`src/rtl/instruction_fetch.sv`:
```
// instruction_fetch: owns the PC, issues word addresses to a synchronous-read imem, presents instr/pc/opCode to decode.
// Latency: startProcess at edge N -> first valid instruction in cycle N+1; redirect costs one bubble cycle.
// Backpressure: stall holds pc/instr (the presented word is captured in holdReg); redirect overrides stall.
// Ports: clk/rstN (sync, active-low); startProcess/endProcess sequencing; stall; redirect/redirectPC;
//        imemAddr/imemRdata memory side; instr, opCode, pc, pcPlus4, instrValid, misaligned to decode.
// Optional: define IF_FETCH_COUNT_EN to add the fetchCount output (valid, unstalled, non-redirected cycles).
module instruction_fetch #(
  parameter int                  PC_WIDTH = 32,
  parameter logic [PC_WIDTH-1:0] RESET_PC = '0
) (
  input  logic                clk,
  input  logic                rstN,
  input  logic                startProcess,
  input  logic                endProcess,
  input  logic                stall,
  input  logic                redirect,
  input  logic [PC_WIDTH-1:0] redirectPC,
  output logic [PC_WIDTH-1:0] imemAddr,
  input  logic [31:0]         imemRdata,
  output logic [31:0]         instr,
  output logic [6:0]          opCode,
  output logic [PC_WIDTH-1:0] pc,
  output logic [PC_WIDTH-1:0] pcPlus4,
  output logic                instrValid,
  output logic                misaligned
`ifdef IF_FETCH_COUNT_EN
  ,
  output logic [31:0]         fetchCount
`endif
);

  localparam logic [PC_WIDTH-1:0] PC_STEP = PC_WIDTH'(4);

  typedef enum logic [1:0] {
    S_IDLE  = 2'd0,
    S_FETCH = 2'd1,
    S_HALT  = 2'd2
  } state_t;

  state_t              state;
  state_t              next_state;
  logic [PC_WIDTH-1:0] pcF;      // next address to issue
  logic [PC_WIDTH-1:0] pcD;      // address of the word being presented
  logic                validD;
  logic [31:0]         holdReg;
  logic                holding;
  logic                bad_target;

  assign bad_target = redirect && (redirectPC[1:0] != 2'b00);

  // State register
  always_ff @(posedge clk) begin
    if (!rstN) begin
      state <= S_IDLE;
    end else begin
      state <= next_state;
    end
  end

  // Next-state logic
  always_comb begin
    next_state = state;
    case (state)
      S_IDLE:  if (startProcess) next_state = S_FETCH;
      S_FETCH: if (endProcess || bad_target) next_state = S_HALT;
      S_HALT:  next_state = S_HALT;
      default: next_state = S_IDLE;
    endcase
  end

  // Fetch datapath
  always_ff @(posedge clk) begin
    if (!rstN) begin
      pcF        <= RESET_PC;
      pcD        <= RESET_PC;
      validD     <= 1'b0;
      holding    <= 1'b0;
      holdReg    <= 32'h0;
      misaligned <= 1'b0;
    end else begin
      case (state)
        S_IDLE: begin
          // The start edge issues the first sequential step so RESET_PC is
          // presented (with its memory word) on the very next cycle.
          if (startProcess) begin
            pcD     <= pcF;
            pcF     <= pcF + PC_STEP;
            validD  <= 1'b1;
            holding <= 1'b0;
          end
        end
        S_FETCH: begin
          if (endProcess) begin
            validD <= 1'b0;
          end else if (bad_target) begin
            misaligned <= 1'b1;
            validD     <= 1'b0;
          end else if (redirect) begin
            // Squash the word already in flight; pcD is left as-is since
            // nothing valid is presented until the target arrives.
            pcF     <= redirectPC;
            validD  <= 1'b0;
            holding <= 1'b0;
          end else if (stall) begin
            // Memory keeps reading pcF (the following word), so the
            // presented word must be captured on the first stalled edge.
            if (!holding) begin
              holdReg <= imemRdata;
              holding <= 1'b1;
            end
          end else begin
            pcD     <= pcF;
            pcF     <= pcF + PC_STEP;
            validD  <= 1'b1;
            holding <= 1'b0;
          end
        end
        S_HALT: begin
          validD <= 1'b0;
        end
        default: begin
          validD <= 1'b0;
        end
      endcase
    end
  end

`ifdef IF_FETCH_COUNT_EN
  always_ff @(posedge clk) begin
    if (!rstN) begin
      fetchCount <= 32'h0;
    end else if ((state == S_FETCH) && validD && !stall && !redirect) begin
      fetchCount <= fetchCount + 32'd1;
    end
  end
`endif

  // Outputs
  always_comb begin
    imemAddr   = pcF;
    pc         = pcD;
    pcPlus4    = pcD + PC_STEP;
    instrValid = validD;
    instr      = holding ? holdReg : imemRdata;
    opCode     = instr[6:0];
  end

endmodule

```
`config.mk`:
```
export PLATFORM = ihp-sg13g2
export DESIGN_NAME = instruction_fetch
export DESIGN_NICKNAME = d
export VERILOG_FILES = /design/src/rtl/instruction_fetch.sv
export SDC_FILE = /design/constraint.sdc
export NUM_CORES = 1
export LEC_CHECK = 0
export BUFFER_PORTS_ARGS = -buffer_cell sg13g2_buf_2
export CORE_UTILIZATION = 35
export DETAILED_ROUTE_END_ITERATION = 7
export HOLD_SLACK_MARGIN = 0.12
export RECOVER_POWER = 25
export SLEW_MARGIN = 20
export SYNTH_ARGS = -nofsm -noshare
export SYNTH_HDL_FRONTEND = slang
export SYNTH_SLANG_ARGS = --single-unit
```
`constraint.sdc`:
```
create_clock -name clk -period 3.9 [get_ports clk]
set_input_delay 0.585 -clock clk [delete_from_list [all_inputs] [get_ports clk]]
set_output_delay 0.585 -clock clk [all_outputs]
set_load 0.01 [all_outputs]
```
# Word level (Yosys, flattened, before mapping)
# Index checks and enable logic that the tools add are counted.
dict set report word_totals {
  out_inout_bits 137
  word_cells 62
  register_bits 101
}
dict set report op_classes {
  mux 28
  add_sub_neg 2
  reduce_logical 12
  bitwise_logic 3
  eq_ne 10
}
# op n
set ops {}
lappend ops {{32-bit two-way mux} 11}
lappend ops {{32-bit case mux with 2 select lines} 2}
lappend ops {{32-bit by 3-bit adder with 32-bit output (second input constant)} 2}
lappend ops {{2-bit inequality test (second input constant)} 6}
lappend ops {{1-bit two-way mux} 10}
lappend ops {{5-bit AND reduction} 2}
lappend ops {{2-bit case mux with 3 select lines} 1}
lappend ops {{6-bit AND reduction} 1}
lappend ops {{5-bit inequality test (second input constant)} 1}
lappend ops {{2-bit two-way mux} 2}
lappend ops {{1-bit case mux with 2 select lines} 2}
lappend ops {{2-bit AND reduction} 2}
lappend ops {{4-bit AND reduction} 1}
lappend ops {{2-bit nonzero test} 2}
lappend ops {{3-bit inequality test (second input constant)} 1}
lappend ops {{1-bit NOT} 3}
lappend ops {{3-bit AND reduction} 1}
lappend ops {{2-bit by 1-bit equality test with 1-bit output (second input constant)} 1}
lappend ops {{2-bit equality test (second input constant)} 1}
lappend ops {{2-bit logical NOT} 1}
lappend ops {{1-bit logical AND} 1}
lappend ops {{1-bit logical OR} 1}

# Depth between registers and ports, before layout
dict set report logic_depth {
  depth_word 6
  ltp_mapped 9
}

# Worst setup path after synthesis
# Ideal clock, no wire load.
dict set report synth_timing {
  kind {flip-flop to output port}
  start {register pcD[3] (netlist: pc[3])}
  end {output pcPlus4[27]}
  path_buffers 3
  required_ps 3315
  slack_ps 2065
  t_arrival_ps 1250
  stages_incl_launch_ff 9
  path_cell_list {dfrbpq_1 -> and4_1 -> buf_2 -> and3_2 -> buf_2 -> and4_1 -> buf_2 -> nand4_1 -> xnor2_1}
}
dict set report synth_via {
  elab_chain_cells 1
}
# item line_no
set synth_lines {}
lappend synth_lines {{from (decl)} 43} ;# logic [PC_WIDTH-1:0] pcD;
lappend synth_lines {{from (signal assigned)} 86} ;# pcD <= pcF;
lappend synth_lines {{from (signal assigned)} 112} ;# pcD <= pcF;
lappend synth_lines {{32-bit by 3-bit adder with 32-bit output} 142} ;# pcPlus4 = pcD + PC_STEP;
lappend synth_lines {{to (decl)} 23} ;# output logic [PC_WIDTH-1:0] pcPlus4,
# No other way between the ends.

# Worst setup path in the final report
dict set report layout_timing {
  start {register pcD[4] (netlist: pc[4])}
  end {output pcPlus4[27]}
}
# The elaborated chain is that of the path after synthesis.

==> metrics.md <==
| Metric | Value |
|---|---|
| Instance count of the mapped netlist | `721` |
| Count of standard-cell rows | `47` |
| Register bit count reported by yosys | `101` |
| Post-layout net count | `1,103` |
| Max-slew violation count | `0` |
| Setup repair after global routing missed its margin | `no` |
| Number of buffers inserted by port buffering | `206` |
| Multi-input gate area | `5710 µm²` |
| Worst setup path startpoint | `pc[4]` |
| Total Neg Setup Slack | `0 ns` |
| Leading cell types by total area after synthesis | `sg13g2_dfrbpq_1 43%, sg13g2_mux2_1 10%, sg13g2_nor2_1 4.6%` |
| Number of well-tap cells placed | `0` |
| Proportion of synthesized chip area in sequential cells | `0.434` |
| Number of buffers inserted by post-CTS setup repair | `0` |
| Die outline height | `216 µm` |
| Wire length of the first global-routing pass | `42,200 µm` |
| Highest fanout seen on the critical path | `8` |
| Gr busiest metal | `Metal2` |
| Min-Delay Path Depth | `1` |
| Core area | `32,000 µm²` |
| Antenna Diode Count | `0` |
| Number of maximum-capacitance constraint violations | `0` |
| Routability Congestion | `0.509` |
| Count of unique library cells instantiated by Yosys | `33` |
| Netlist area before placement | `11,400 µm²` |
| Pin count of the biggest net entering global routing | `17` |
| DRC Markers | `0` |
| Type of destination of the critical path | `output port` |
| Cell mode on critical path | `sg13g2_and4_1` |
| Final cycle utilization of the critical path | `0.589` |
| Dominant cell type by area after synthesis | `sg13g2_dfrbpq_1` |
| Number of antenna violations at the first check in global routing | `0` |
| Share of the synthesized area in the top cell type | `0.434` |
| Post-detail-place hpwl | `22,700 µm` |
| CTS clk-pin slew, worst paths | `0.03 ns` |
| Post-cts repair resize count | `0` |
| Layout fillers | `2,027` |
| Worst Hold Class | `flop to flop` |
| Effective utilization at floorplan | `0.357` |
| Total instance count after detailed placement | `1,014` |
| Detailed-route wire length | `27,800 µm` |
| Clock tree from TritonCTS | `built` |
| Vias | `5,839` |
| Hold Path End | `imemAddr[1]` |
| Dominant combinational cell family by area after synthesis | `simple AND/OR/NAND/NOR gates` |
| Ratio of cells with drive above 1 in the final layout | `0.169` |
| Number of hold violations in the final report | `0` |
| Remaining antenna violation count after routing | `0` |
| Full die area | `46,500 µm²` |
| Endpoint of the lowest-slack register-to-register path | `imemAddr[31]` |
| Final global-route overflow total | `0` |
| Cell-by-cell listing of the critical path | `and4_1 > and3_2 > and4_1 > nand4_1 > xnor2_1 > buf_2` |
| Longest individual stage delay on the worst path | `0.30 ns` |
| Most frequent standard cell in the layout excluding fill and tap cells | `sg13g2_buf_2` |
| Bufs on Longest Clock Path | `2` |
| Leakage power summed over all cells | `1150 nW` |
| Io pins | `207` |
| Final setup violation count | `0` |
| Master of the slowest instance on the critical path | `sg13g2_and4_1` |
| Violations in the final reports | `max-fanout violations` |
| Mean number of vias per cell | `5.60` |
| Largest voltage drop on the vdd net | `2.94 mV` |
| Status | `complete, but fails checks` |
| Overall track demand over capacity in global routing | `0.0796` |
| Pwr dens | `180 nW/µm²` |
| Metal2 Use GR | `0.208` |
| Storage element area | `4950 µm²` |
| Type of the worst setup path | `flop to output port` |
| Number of global-route vias before repair | `6,084` |
| Average routed wire per standard cell | `26.6 µm` |
| Achievable Freq | `435 MHz` |
| Post-layout minimum cycle time | `2.30 ns` |
| Hold_buf cts | `0` |
| Cell type group with the largest total delay on the critical path | `simple AND/OR/NAND/NOR gates` |
| Synthesized-area fraction occupied by ao, oa, aoi and oai cells | `0.0894` |
| Number of warnings issued by yosys | `1` |
| Area fraction in and, or, nand and nor cells after synthesis | `0.271` |
| Highest-count cells in the layout ignoring fill and taps | `150 x sg13g2_buf_2, 117 x sg13g2_buf_1, 101 x sg13g2_dfrbpq_1, 101 x sg13g2_tiehi, 72 x sg13g2_nor2_1` |
| Chip width | `216 µm` |
| First-iteration detailed-routing DRC count | `370` |
| Worst Setup Start Kind | `flop` |
| Metal4 Usage GRT | `0` |
| GRT Metal3 Usage | `0.119` |
| Pins over their fanout limit | `1` |
| Arrival @ worst endpoint | `1.71 ns` |
| Insertion delay of the later-clocked pin in the worst-skew pair | `0.31 ns` |
| Worst-case reg-to-reg path depth | `5` |
| Layout overhead on the synthesized area | `27.2%` |
| Fin Clk Skew | `0.00737 ns` |
| Count of buffering cells on the critical path with inverters included | `1` |
| First-pass iteration count of the detailed router | `4` |
| HP Start | `imemAddr[1]` |
| Num CTS Buffers | `17` |
| Max_slew headroom | `0.791` |
| CTS sink count | `101` |
| Fin util | `0.454` |
| Setup slack on the worst flop-to-flop path | `2.09 ns` |
| Worst flop-to-flop path startpoint | `imemAddr[9]` |
| Fin cells | `1,042` |
| Xor and xnor area share after synthesis | `0.0369` |
| Share of cell area taken by muxes after synthesis | `0.103` |
| Worst endpoint required time | `3.31 ns` |
| Root buffer cell | `sg13g2_buf_8` |
| Transition at the pin with the smallest max-transition slack | `0.523 ns` |
| Syn_area_per_cell | `15.8 µm²` |
| # H-tree levels | `4` |
## synth_stat cells
cell type,number
sg13g2_dfrbpq_1,101
sg13g2_nor2_1,72
sg13g2_mux2_1,65
sg13g2_and2_1,57
sg13g2_buf_1,48
sg13g2_nor3_1,39
sg13g2_o21ai_1,38
sg13g2_nor2b_1,35
sg13g2_nand3_1,32
sg13g2_a21oi_1,30
sg13g2_nand2_1,25
sg13g2_xnor2_1,24
sg13g2_nand4_1,22
sg13g2_buf_2,21
sg13g2_inv_1,19
sg13g2_and4_1,14
sg13g2_a22oi_1,13
sg13g2_a221oi_1,11
sg13g2_a21o_1,8
sg13g2_nor4_1,6
sg13g2_and3_1,5
sg13g2_nand3b_1,5
sg13g2_xor2_1,5
sg13g2_nor4_2,4
sg13g2_or2_1,4
sg13g2_or4_1,4
sg13g2_and3_2,3
sg13g2_buf_8,3
sg13g2_buf_4,2
sg13g2_nand2_2,2
sg13g2_nand2b_1,2
sg13g2_or3_1,1
sg13g2_tiehi,1
## state kept, by name, summed over array words and instances, names as in the netlist
register and cells:
instrValid 1, holding 1, imemAddr 32, misaligned 1
holdReg 32, pc 32, state 2
## logic make-up after synthesis
kind of cell           count (synthesis)
AND/OR/NAND/NOR                      332
XOR/XNOR                              29
buffers and inverters                 93
multiplexers                          65
other                                  1
AO/OA/AOI/OAI                        100
flip-flops                           101
## report_power, final
group	switching, mW	internal [mW]	total [mW]
clock	0.321	0.623	0.945
sequential	0.0168	1.43	1.45
combinational	0.123	0.0935	0.216
## how the worst max path moves through the flow
stage                        end  cells past startpoint  slack, ns
floorplan            pcPlus4[27]                      8       2.06
global placement    imemAddr[12]                     10       1.77
detailed placement  imemAddr[17]                     10       1.69
CTS                  pcPlus4[31]                      6       1.56
global route         pcPlus4[31]                      6       1.45
finish               pcPlus4[27]                      6       1.60
## final cells by class
| class | count | share of cell area |
|---|---|---|
| Multi-Input combinational cell | 526 | 0.393 |
| Sequential cell | 101 | 0.341 |
| Timing Repair Buffer | 267 | 0.152 |
| Clock buffer | 17 | 0.0516 |
| Tie cell | 101 | 0.0505 |
| Inverter | 19 | 0.00713 |
| Clock inverter | 11 | 0.00413 |
## worst register-to-register path, stage by stage, from the launching register on
cell and delay, ns:
sg13g2_dfrbpq_1 0.28, sg13g2_nand4_1 0.46, sg13g2_nor4_2 0.46, sg13g2_and4_1 0.28
sg13g2_mux2_1 0.17, sg13g2_o21ai_1 0.04
## through the flow
step	setup slack (ns)	hold WS, ns	cell area [µm²]	total power, mW
after floorplan	2.06	0.283	12100	1.60
after global placement	1.77	0.279	13800	1.68
after detailed placement	1.69	0.283	13800	1.68
after CTS	1.56	0.291	14600	2.64
after global routing	1.45	0.300	14500	2.70
final	1.60	0.284	14500	2.61
## metal layers
metal	vias up	share of wire	wire length [µm]
Metal4	0	0.022	621
Metal1	3119	-	-
Metal2	2639	0.56	15500
Metal3	81	0.42	11600
Metal5	-	0	0
Power figures use the tool's default switching activity.
